File: config.mk
export PLATFORM = asap7
export DESIGN_NAME = fp_norm24
export DESIGN_NICKNAME = d
export VERILOG_FILES = /design/src/rtl/fp_norm24.sv
export SDC_FILE = /design/constraint.sdc
export NUM_CORES = 1
export LEC_CHECK = 0
export BUFFER_PORTS_ARGS = -buffer_cell BUFx3_ASAP7_75t_R
export CAP_MARGIN = 20
export CELL_PAD_IN_SITES_DETAIL_PLACEMENT = 2
export CELL_PAD_IN_SITES_GLOBAL_PLACEMENT = 2
export CORE_MARGIN = 1
export CORE_UTILIZATION = 25
export CORNER = TC
export CTS_CLUSTER_SIZE = 8
export DETAILED_ROUTE_END_ITERATION = 10
export PLACE_DENSITY = 0.66
export SLEW_MARGIN = 20
export SYNTH_ARGS = -nofsm -noshare
export SYNTH_HDL_FRONTEND = slang
export SYNTH_SLANG_ARGS = --single-unit
File: constraint.sdc
# times in ps, capacitances in fF
create_clock -name clk -period 1230 [get_ports clk]
set_clock_uncertainty 5 [all_clocks]
set_input_delay 0 -clock clk [delete_from_list [all_inputs] [get_ports clk]]
set_output_delay 0 -clock clk [all_outputs]
set_load 2 [all_outputs]
File: src/rtl/fp_norm24.sv
// fp_norm24 -- post-add normalizer for the FP32 datapath.
//
// Takes the raw mantissa sum (carry + MW bits), its biased exponent and sign.
// It moves the leading one to bit MW-1, adjusts the exponent, and flags
// zero, overflow and underflow. The block is a two-stage pipeline with a
// valid/ready handshake on both sides. Rounding is done by the next stage.
//
// Ports
//   clk        in   1     clock, all state on rising edge
//   reset      in   1     synchronous, active-high
//   in_valid   in   1     input beat valid
//   in_ready   out  1     beat accepted this cycle (combinational from out_ready)
//   in_sign    in   1     sign of result
//   in_exp     in   EW    biased exponent of unnormalized sum
//   in_mant    in   MW+1  raw sum, bit MW = carry-out
//   out_valid  out  1     output beat valid
//   out_ready  in   1     downstream accepts beat
//   out_sign   out  1     sign, passed through
//   out_exp    out  EW    adjusted exponent
//   out_mant   out  MW    normalized mantissa
//   out_zero   out  1     exact zero input
//   out_ovf    out  1     exponent overflow, forced to infinity
//   out_unf    out  1     underflow, flushed to zero

module fp_norm24 #(
    parameter int MW = 24,
    parameter int EW = 8
) (
    input  logic          clk,
    input  logic          reset,
    input  logic          in_valid,
    output logic          in_ready,
    input  logic          in_sign,
    input  logic [EW-1:0] in_exp,
    input  logic [MW:0]   in_mant,
    output logic          out_valid,
    input  logic          out_ready,
    output logic          out_sign,
    output logic [EW-1:0] out_exp,
    output logic [MW-1:0] out_mant,
    output logic          out_zero,
    output logic          out_ovf,
    output logic          out_unf
);

    localparam int LZW = $clog2(MW + 1);

    // Leading-zero count of an MW-bit field; returns MW for an all-zero field.
    // The loop runs low to high, so the highest set bit decides the result.
    function automatic logic [LZW-1:0] lzc(input logic [MW-1:0] v);
        logic [LZW-1:0] n;
        n = LZW'(MW);
        for (int i = 0; i < MW; i++) begin
            if (v[i]) n = LZW'(MW - 1 - i);
        end
        return n;
    endfunction

    logic adv1, adv2;

    logic           s1_valid, s1_sign, s1_carry, s1_zero;
    logic [EW-1:0]  s1_exp;
    logic [MW:0]    s1_mant;
    logic [LZW-1:0] s1_lz;

    logic           s2_valid, s2_sign, s2_zero, s2_ovf, s2_unf;
    logic [EW-1:0]  s2_exp;
    logic [MW-1:0]  s2_mant;

    assign adv2     = !s2_valid || out_ready;
    assign adv1     = !s1_valid || adv2;
    assign in_ready = adv1;

    always_ff @(posedge clk) begin
        if (reset) begin
            s1_valid <= 1'b0;
            s1_sign  <= 1'b0;
            s1_carry <= 1'b0;
            s1_zero  <= 1'b0;
            s1_exp   <= '0;
            s1_mant  <= '0;
            s1_lz    <= '0;
        end else if (adv1) begin
            s1_valid <= in_valid;
            s1_sign  <= in_sign;
            s1_carry <= in_mant[MW];
            s1_zero  <= (in_mant == '0);
            s1_exp   <= in_exp;
            s1_mant  <= in_mant;
            s1_lz    <= lzc(in_mant[MW-1:0]);
        end
    end

    // Exponent compares are done one bit wider so exp+1 and exp-vs-lz never wrap.
    logic [EW:0]    e_wide, e_inc, lz_wide, e_max;
    logic [EW-1:0]  n_exp;
    logic [MW-1:0]  n_mant;
    logic           n_zero, n_ovf, n_unf;

    assign e_wide  = {1'b0, s1_exp};
    assign e_inc   = e_wide + 1'b1;
    assign lz_wide = {{(EW + 1 - LZW){1'b0}}, s1_lz};
    assign e_max   = {1'b0, {EW{1'b1}}};

    always_comb begin
        n_exp  = '0;
        n_mant = '0;
        n_zero = 1'b0;
        n_ovf  = 1'b0;
        n_unf  = 1'b0;
        if (s1_zero) begin
            n_zero = 1'b1;
        end else if (s1_carry) begin
            if (e_inc >= e_max) begin
                n_exp = '1;
                n_ovf = 1'b1;
            end else begin
                n_exp  = e_inc[EW-1:0];
                n_mant = s1_mant[MW:1];
            end
        end else if (e_wide > lz_wide) begin
            n_exp  = s1_exp - EW'(s1_lz);
            n_mant = s1_mant[MW-1:0] << s1_lz;
        end else begin
            n_unf = 1'b1;
        end
    end

    always_ff @(posedge clk) begin
        if (reset) begin
            s2_valid <= 1'b0;
            s2_sign  <= 1'b0;
            s2_exp   <= '0;
            s2_mant  <= '0;
            s2_zero  <= 1'b0;
            s2_ovf   <= 1'b0;
            s2_unf   <= 1'b0;
        end else if (adv2) begin
            s2_valid <= s1_valid;
            s2_sign  <= s1_sign;
            s2_exp   <= n_exp;
            s2_mant  <= n_mant;
            s2_zero  <= n_zero;
            s2_ovf   <= n_ovf;
            s2_unf   <= n_unf;
        end
    end

    assign out_valid = s2_valid;
    assign out_sign  = s2_sign;
    assign out_exp   = s2_exp;
    assign out_mant  = s2_mant;
    assign out_zero  = s2_zero;
    assign out_ovf   = s2_ovf;
    assign out_unf   = s2_unf;

endmodule

==> results.md, run 1 <==
* Leak at 83.6 nW
* CTS Buffer Depth at 2
* Root Buffer: BUFx4
* Total nets after synthesis at 689
* Slew Viols, Final at 0
* WHS Path Cells at 5
* Post-Syn Instances at 647
* Fraction of layout cells with a size suffix above 1 at 52.0%
* # setup viols final at 0
* Reg-to-reg endpoint: out_exp[4]
* PortBufs at 75
* Outcome: completed
* Die Width at 19.4 microns
* # rows at 64
* TritonCTS Buffers at 9
* IO Pins at 76
* DIE AREA at 378 sq um
* Utilization after layout at 30.7%
* Hold_sp: in_mant[4]
* Reg2reg path depth at 12
* Area growth, synth to finish at 21.4%
* Simple-gate share of the synthesized area at 21.2%
* Inst Count DP at 803
* Post-synthesis sequential area ratio at 29.9%
* Starting density of the core at 25.3%
* Diode count at 0
* Reg-to-reg startpoint: s1_lz[2]
* Commonest non-fill, non-tap cell in the layout: BUFx2
* Pin count of the biggest net entering global routing at 69
* Hold Vio Cnt, Final at 0
* Max capacitance violation total at 0
* 1st-iter DRT viols at 165
* Post-layout instance area at 92.3 sq um
* Multi-input gate area at 45.1 sq um
* GR Overflow Total at 0
* Synth warn at 1
* Most frequent cells in the layout: BUFx2, OA211x2, INVx1, BUFx3, DFFHQNx1
* Power per cell area at 2150 nW/um^2
* Critical Path End Type: flop
* Data required, critical path at 1279 ps
* Hold WS at 3.43 ps
* Clk Latency, worst-skew pair at 65 ps
* Filler Cells Inserted at 1743
* Gpl congestion at 0.570
* H-tree levels at 3
* DRT Pass-1 Iters at 4
* Post-DP Area at 82.5 sq um
* Post-DP HPWL at 1.61 mm
* R2R Setup Slk at 624 ps
* Rel. slew slack at 28.9%
* XOR/XNOR Fraction of Synth Area at 1.90%
* Worst vdd ir at 0.000555 V
* Register area at 22.8 sq um
* Vias in the first global route at 6206
* Final net count at 837
* Count of non-filler cells in the finished layout at 928
* Syn Std Cell Area at 76.0 sq um
* Residual DRC at 0
* First-pass GRT wire length at 3.36 mm
* Die Span Y at 19.4 microns
* Clock slew at reported path FFs at 26 ps
* Worst hold path class: input pin to flop
* Arrival time at the worst endpoint at 654 ps
* Distinct cells, synth at 35
* TritonCTS clock tree: done
* FMAX at 1.65 GHz
* TNS Setup at 0 ps
* Core Area at 300 sq um
* Routed WL per cell at 2.34 microns
* Fraction of registers with async set/reset at 0%
* CTS Sinks at 78
* RSZ-0062 raised after global routing: false
* Drt total wl at 2.18 mm
* Vias at 6537
* Resize count post-CTS at 0
* Yosys reg bits at 78
* GRT Total Usage at 6.86%
* WS Path Type: flop to flop
* WHS Endpoint: s1_mant[4]
* Final period utilization at 49.2%
* Worst Path Max Fanout at 25
* Least-Margin Pin Slew at 228 ps
* Startpoint class of the critical path: flop
* Via-to-Cell Ratio at 7.04
* Largest family of logic cells by synthesized area: compound AO/OA/AOI/OAI gates
* Complex-gate fraction of the synthesized area at 35.1%
* Syn_area_per_cell at 0.118 sq um
* Adder-Cell Fraction of Synth Area at 1.07%
* Min Tclk post-route at 606 ps
* Post-route ant nets at 0
* Top_reg_cell synth: DFFHQNx1
-- report_power, final --
group / leakage (nW) / total (mW) / internal (mW) / switching [mW]
combinational: 63.5 / 0.0589 / 0.0326 / 0.0263
sequential: 17.7 / 0.0853 / 0.0806 / 0.00464
clock: 2.41 / 0.0539 / 0.0274 / 0.0265
total: 83.6 / 0.198 / 0.141 / 0.0574
-- synthesized netlist by cell type (6+ instances only) --
master      n  area share (%)
OR4x1       8             1.1
AND2x2     13             1.5
OA211x2   105              16
AOI21x1     7             1.1
DFFHQNx1   78              30
AO21x1     33             3.8
AND3x1      9             1.0
BUFx3       6            0.69
OA21x2     51             6.8
AO221x1    13             2.5
AO32x1     12             1.8
BUFx2      39             3.7
OR2x2      27             3.1
INVx1      88             5.1
NAND2x1    54             6.2
XNOR2x2     9             1.9
NOR2x1     18             2.1
OR3x1      42             4.8
-- through the flow --
step	setup WS [ps]	total power, mW
after detailed placement	628	0.141
after CTS	627	0.199
after floorplan	726	0.129
after global routing	596	0.205
after global placement	642	0.141
final	624	0.198
-- worst max-delay path: stages (launching register included) --
cell      delay [ps]
DFFHQNx1         124
INVx1            107
FAx1              61
FAx1              32
INVx1             25
FAx1              43
OAI21x1           55
INVx1             25
OA21x2            30
OA33x2            34
BUFx2             21
NOR2x1             9
BUFx2             20
-- flip-flops by register name (all words and copies together) (netlist names) --
register and cells:
out_mant 24, s1_mant 24, out_exp 8, s1_exp 8
s1_lz 5, out_ovf 1, out_sign 1, out_unf 1
out_valid 1, out_zero 1, s1_carry 1, s1_sign 1
s1_valid 1, s1_zero 1
-- repair_timing --
action / 4_1_cts / 5_1_grt
hold buffers: 109 / 0
hold endpoints to repair: 52 / 0
setup buffers: 0 / 0
-- area by class of cell --
class,count,area share (%)
Multi-Input combinational cell,429,48.9
Sequential cell,78,24.7
Timing Repair Buffer,187,16.0
Inverter,90,4.34
Tap cell,128,4.04
Clock buffer,15,1.99
Clock inverter,1,0.0790
-- cells by family (layout without fill, tap and decap cells) --
family                   Yosys count  after routing
AO/OA/AOI/OAI                    236            236
AND/OR/NAND/NOR                  180            180
buffers and inverters            140            293
flip-flops                        78             78
XOR/XNOR                           9              9
adder cells (fa/ha/maj)            4              4
-- metal layers --
metal	global-route usage [%]	wire length (microns)	vias to the layer above
M1	-	-	2583
M2	18.0	1060	3661
M3	12.4	944	259
M4	1.61	125	34
M5	1.38	47	0
M6	0	0	0
M7	0	0	-
-- worst max-delay path by stage --
stage | startpoint | end | slack, ps | depth (start not counted)
2_1_floorplan | s1_lz[1] | out_mant[14] | 726 | 14
3_3_place_gp | s1_lz[2] | out_mant[18] | 642 | 10
3_5_place_dp | s1_lz[2] | out_mant[18] | 628 | 10
4_1_cts | s1_lz[2] | out_exp[4] | 627 | 12
5_1_grt | s1_lz[2] | out_exp[4] | 596 | 12
6_report | s1_lz[2] | out_exp[4] | 624 | 12
Note: power is estimated with default switching activity, not from simulation.
==> inputs of run 2 (changes only) <==
clock period = 600 ps   (was 1230 ps; I/O delays follow)
==> run 2 against run 1 <==
Clock power is 120% higher. Setup slack worse by 520 ps. Wire length is 1.5% lower. Hold slack better by 4.4 ps. Combinational power is 110% higher. Register-to-register slack worse by 520 ps. Non-clock buffer count is 5 higher. Total power is 110% higher. Highest routed layer unchanged.
==> results.md, run 2 (synthesis results as in run 1) <==
* Outcome: completed
* Die Width at 19.4 microns
* # rows at 64
* Post-DP Area at 83.0 sq um
* Worst Path Max Fanout at 24
* Area growth, synth to finish at 22.3%
* Vias in the first global route at 6262
* Slew Viols, Final at 0
* Max capacitance violation total at 0
* Clock Power Share at 29.1%
* Starting density of the core at 25.3%
* Post-layout instance area at 93.0 sq um
* Critical Path, Cell by Cell: INVx5 -> AND2x2 -> FAx1 -> INVx1 -> FAx1 -> FAx1 -> INVx1 -> FAx1 -> OAI21x1 -> INVx1 -> OA21x2 -> OA33x2 -> BUFx2 -> NOR2x1 -> BUFx2
* Setup repair bufs after CTS at 0
* Power Internal at 294 uW
* Least-Margin Pin Slew at 220 ps
* Hold_sp: in_exp[7]
* Combinational share of power at 29.2%
* Max stage delay on crit path at 70 ps
* Leak at 85.0 nW
* Clock slew at reported path FFs at 27 ps
* Commonest non-fill, non-tap cell in the layout: BUFx2
* Count of non-filler cells in the finished layout at 933
* Residual DRC at 0
* TNS Setup at 0 ps
* # setup viols final at 0
* Hold Vio Cnt, Final at 0
* Inst Count DP at 809
* Die Span Y at 19.4 microns
* Drt total wl at 2.14 mm
* Most numerous cell on the critical path: FAx1
* Worst hold path class: input pin to flop
* Root Buffer: BUFx4
* GR Overflow Total at 0
* TritonCTS Buffers at 9
* Gpl congestion at 0.587
* Worst vdd ir at 0.00159 V
* Slowest cell on the critical path: DFFHQNx1
* Worst Setup SP: s1_lz[0]
* Sw Share at 29.5%
* Via-to-Cell Ratio at 6.97
* P_sw at 123 uW
* Rel. slew slack at 31.4%
* DRT Pass-1 Iters at 4
* Diode count at 0
* GRT Total Usage at 6.83%
* Clk Latency, worst-skew pair at 66 ps
* Min Tclk post-route at 495 ps
* Core Area at 300 sq um
* Critical Path End Type: flop
* Post-route ant nets at 0
* CTS Buffer Depth at 2
* DIE AREA at 378 sq um
* IO Pins at 76
* Final net count at 842
* Startpoint class of the critical path: flop
* Vias at 6502
* FMAX at 2.02 GHz
* CTS Sinks at 78
* Power per cell area at 4480 nW/um^2
* 1st-iter DRT viols at 139
* Final period utilization at 82.4%
* H-tree levels at 3
* Fraction of layout cells with a size suffix above 1 at 52.3%
* Filler Cells Inserted at 1716
* TritonCTS clock tree: done
* First-pass GRT wire length at 3.35 mm
* Arrival time at the worst endpoint at 544 ps
* Data required, critical path at 649 ps
* Most frequent cells in the layout: BUFx2, OA211x2, INVx1, BUFx3, DFFHQNx1
* Pin count of the biggest net entering global routing at 68
* Post-DP HPWL at 1.61 mm
* RSZ-0062 raised after global routing: false
* WS Path Type: flop to flop
* PortBufs at 75
* Sequential group share of total power at 41.7%
* Reg-to-reg startpoint: s1_lz[0]
* Routed WL per cell at 2.30 microns
-- run 2: cell count changes in the layout (fill, tap and decap cells not counted), sizes merged --
cell and change:
BUF +2, INV +3
-- run 2: worst paths after layout --
check                     to  slack [ps]  cells after the start
hold reg to reg   out_exp[0]          56                      1
setup reg to reg  out_exp[4]         105                     15
hold / removal     s1_exp[7]           8                      5
setup / recovery  out_exp[4]         105                     15
-- run 2: stage by stage --
stage,setup WS (ps),power [mW],utilization (%),hold WS (ps)
floorplan,95.7,0.264,-,5.86
global placement,116,0.289,27.6,21.7
detailed placement,108,0.290,27.6,21.9
CTS,104,0.419,31.0,4.07
global route,84.2,0.429,31.0,4.04
finish,105,0.416,31.0,7.83
-- run 2: layer usage --
| layer | routed length [microns] | vias up | GRT usage (%) |
|---|---|---|---|
| M4 | 129 | 45 | 1.66 |
| M1 | - | 2593 | - |
| M7 | 0 | - | 0 |
| M2 | 1040 | 3602 | 17.9 |
| M6 | 0 | 0 | 0 |
| M5 | 54 | 0 | 1.65 |
| M3 | 921 | 262 | 12.2 |
-- run 2: area by class of cell --
| type | instances | area [sq um] | area share [%] |
|---|---|---|---|
| multi-input combinational | 429 | 45.1 | 48.5 |
| sequential | 78 | 22.8 | 24.5 |
| timing repair buffer | 192 | 15.2 | 16.4 |
| inverter | 90 | 4.01 | 4.31 |
| tap | 128 | 3.73 | 4.01 |
| clock buffer | 12 | 1.76 | 1.90 |
| clock inverter | 4 | 0.394 | 0.423 |
-- run 2: worst max-delay path, delay by kind of cell, from the launching register on --
family                   cells  cell delay (ps)
flip-flops                   1               70
buffers and inverters        6              129
AND/OR/NAND/NOR              2               37
AO/OA/AOI/OAI                3              120
adder cells (fa/ha/maj)      4              119
-- run 2: repair_timing --
| item | CTS | global route |
|---|---|---|
| hold endpoints to repair | 52 | 0 |
| hold buffers | 108 | 0 |
| gates resized for setup | 0 | 0 |
-- run 2: power groups by stage --
stage | clock [mW] | sequential, mW | combinational, mW
CTS | 0.123 | 0.174 | 0.122
detailed placement | 0 | 0.180 | 0.110
global placement | 0 | 0.180 | 0.109
floorplan | 0 | 0.177 | 0.0865
global route | 0.126 | 0.174 | 0.128
finish | 0.121 | 0.174 | 0.122
==> inputs of run 3 (changes only) <==
clock period = 470 ps   (was 600 ps; I/O delays follow)
==> run 3 against run 2 <==
Fmax is 10% higher. Final area rose by 0.66%. Non-clock buffer count rose by 7. Combinational power grew 30%. Setup slack got worse by 84 ps. First-iteration DRC count up 53%. Via count up 0.14%. Sequential power rose by 27%. Clock power grew 23%. Core utilization is 0.20 points higher. Wire length up 0.65%. Register-to-register slack lost 84 ps.
==> results.md, run 3 (synthesis results as in run 1) <==
* Outcome: completed
* Pre-CTS WS at 47.3 ps
* Sequential group share of total power at 41.9%
* CTS Sinks at 78
* Post-layout instance area at 93.6 sq um
* Hold Vio Cnt, Final at 0
* Rel. slew slack at 31.2%
* Critical Path End Type: flop
* Arrival time at the worst endpoint at 496 ps
* Post-DP HPWL at 1.64 mm
* M3 Use GR at 12.3%
* CTS Buffer Depth at 2
* WL M2 at 1.02 mm
* WHS Endpoint: s1_mant[15]
* Residual DRC at 0
* M4 Use GR at 1.43%
* Power Internal at 378 uW
* Data required, critical path at 518 ps
* Die Span Y at 19.4 microns
* Routed WL per cell at 2.29 microns
* GR Overflow Total at 0
* Combinational share of power at 29.9%
* Count of non-filler cells in the finished layout at 940
* First-pass GRT wire length at 3.36 mm
* Vias at 6511
* Root Buffer: BUFx4
* Leak at 86.0 nW
* Commonest non-fill, non-tap cell in the layout: BUFx2
* Hold_sp: in_mant[15]
* Reg-to-reg startpoint: s1_lz[0]
* Slew Viols, Final at 0
* Worst Path Max Fanout at 4
* Reg-to-reg endpoint: out_exp[4]
* TritonCTS clock tree: done
* Core Area at 300 sq um
* Sw Share at 28.4%
* P_sw at 150 uW
* WHS Path Cells at 5
* Gpl congestion at 0.613
* Final period utilization at 95.4%
* R2R Setup Slk at 21 ps
* Inst Count DP at 815
* H-tree levels at 3
* 1st-iter DRT viols at 213
* M2 Use GR at 17.7%
* Hold WS at 2.80 ps
* # rows at 64
* PnR worst setup slack at 21.5 ps
* Hold-fix buffers at CTS at 109
* Post-DP Area at 83.6 sq um
* Area growth, synth to finish at 23.1%
* Pin count of the biggest net entering global routing at 68
* Most frequent cells in the layout: BUFx2, OA211x2, BUFx3, INVx1, DFFHQNx1
* Vias in the first global route at 6338
* Power per cell area at 5650 nW/um^2
* Die Width at 19.4 microns
* Max capacitance violation total at 0
* WS Path Type: flop to flop
* Fraction of layout cells with a size suffix above 1 at 52.8%
* Global routing's busiest layer: M2
* Drt total wl at 2.16 mm
* GRT Total Usage at 6.86%
* FMAX at 2.23 GHz
* Setup repair bufs after CTS at 0
* Worst hold path class: input pin to flop
* DR WL M4 at 123 microns
* RSZ-0062 raised after global routing: false
* Startpoint class of the critical path: flop
* Filler Cells Inserted at 1780
* Starting density of the core at 25.3%
* M3 wire length at 950 microns
* Final net count at 849
* Post-route ant nets at 0
* PortBufs at 75
* Least-Margin Pin Slew at 220 ps
* Diode count at 0
* DRT Pass-1 Iters at 4
* Worst Setup SP: s1_lz[0]
* Clock slew at reported path FFs at 26 ps
* Clock Power Share at 28.2%
* IO Pins at 76
* Reg2reg path depth at 16
* TritonCTS Buffers at 9
* # setup viols final at 0
* Via-to-Cell Ratio at 6.93
* Min Tclk post-route at 449 ps
* Resize count post-CTS at 0
* Worst vdd ir at 0.00148 V
* Clk Latency, worst-skew pair at 66 ps
* DIE AREA at 378 sq um
* TNS Setup at 0 ps
-- run 3: cell types whose count changed in the layout (fill, tap and decap cells not counted) --
| cell | delta |
|---|---|
| INVx5 | -2 |
| INVx1 | -1 |
| INVx6 | -1 |
| AND3x4 | +1 |
| BUFx3 | +6 |
| AND3x2 | -1 |
| BUFx2 | +4 |
| INVx2 | +1 |
-- run 3: metal layers --
| metal | up-vias | share of wire (%) |
|---|---|---|
| M1 | 2607 | - |
| M7 | - | 0 |
| M2 | 3568 | 47 |
| M5 | 0 | 2.9 |
| M6 | 0 | 0 |
| M4 | 54 | 5.7 |
| M3 | 282 | 44 |
-- run 3: worst max-delay path, cell delays in order, from the launching register on --
cell and delay [ps]:
DFFHQNx1 70, INVx5 10, AND2x2 21, FAx1 20, INVx1 20, FAx1 36, FAx1 26, INVx1 21
FAx1 26, OAI21x1 28, BUFx3 29, INVx1 14, OA21x2 26, OA33x2 35, BUFx2 21, NOR2x1 9
BUFx2 18
-- run 3: how the worst max path moves through the flow --
stage                   endpoint  slack (ps)  depth (start not counted)
floorplan           out_mant[18]           1                         15
global placement      out_exp[0]          54                         14
detailed placement    out_exp[0]          47                         14
CTS                   out_exp[4]          22                         16
global route          out_exp[4]           5                         16
finish                out_exp[4]          21                         16
-- run 3: metrics by stage --
step	power, mW	utilization, %
detailed placement	0.372	27.8
finish	0.529	31.2
global route	0.546	31.2
floorplan	0.338	-
global placement	0.370	27.8
CTS	0.531	31.2
-- run 3: power by group through the flow --
stage          Combinational (mW)  Sequential [mW]  Clock [mW]
4_1_cts                     0.159            0.221       0.151
2_1_floorplan               0.112            0.226           0
6_report                    0.158            0.221       0.149
3_3_place_gp                0.141            0.229           0
3_5_place_dp                0.143            0.229           0
5_1_grt                     0.167            0.222       0.157
-- run 3: cell type report --
| class | instances | area, sq um | share of cell area [%] |
|---|---|---|---|
| clock buffers | 15 | 1.98 | 2.12 |
| clock inverters | 1 | 0.0729 | 0.0779 |
| inverters | 90 | 4.02 | 4.30 |
| multi-input cells | 429 | 45.2 | 48.3 |
| flip-flops and latches | 78 | 22.8 | 24.3 |
| well taps | 128 | 3.73 | 3.99 |
| repair buffers | 199 | 15.8 | 16.9 |
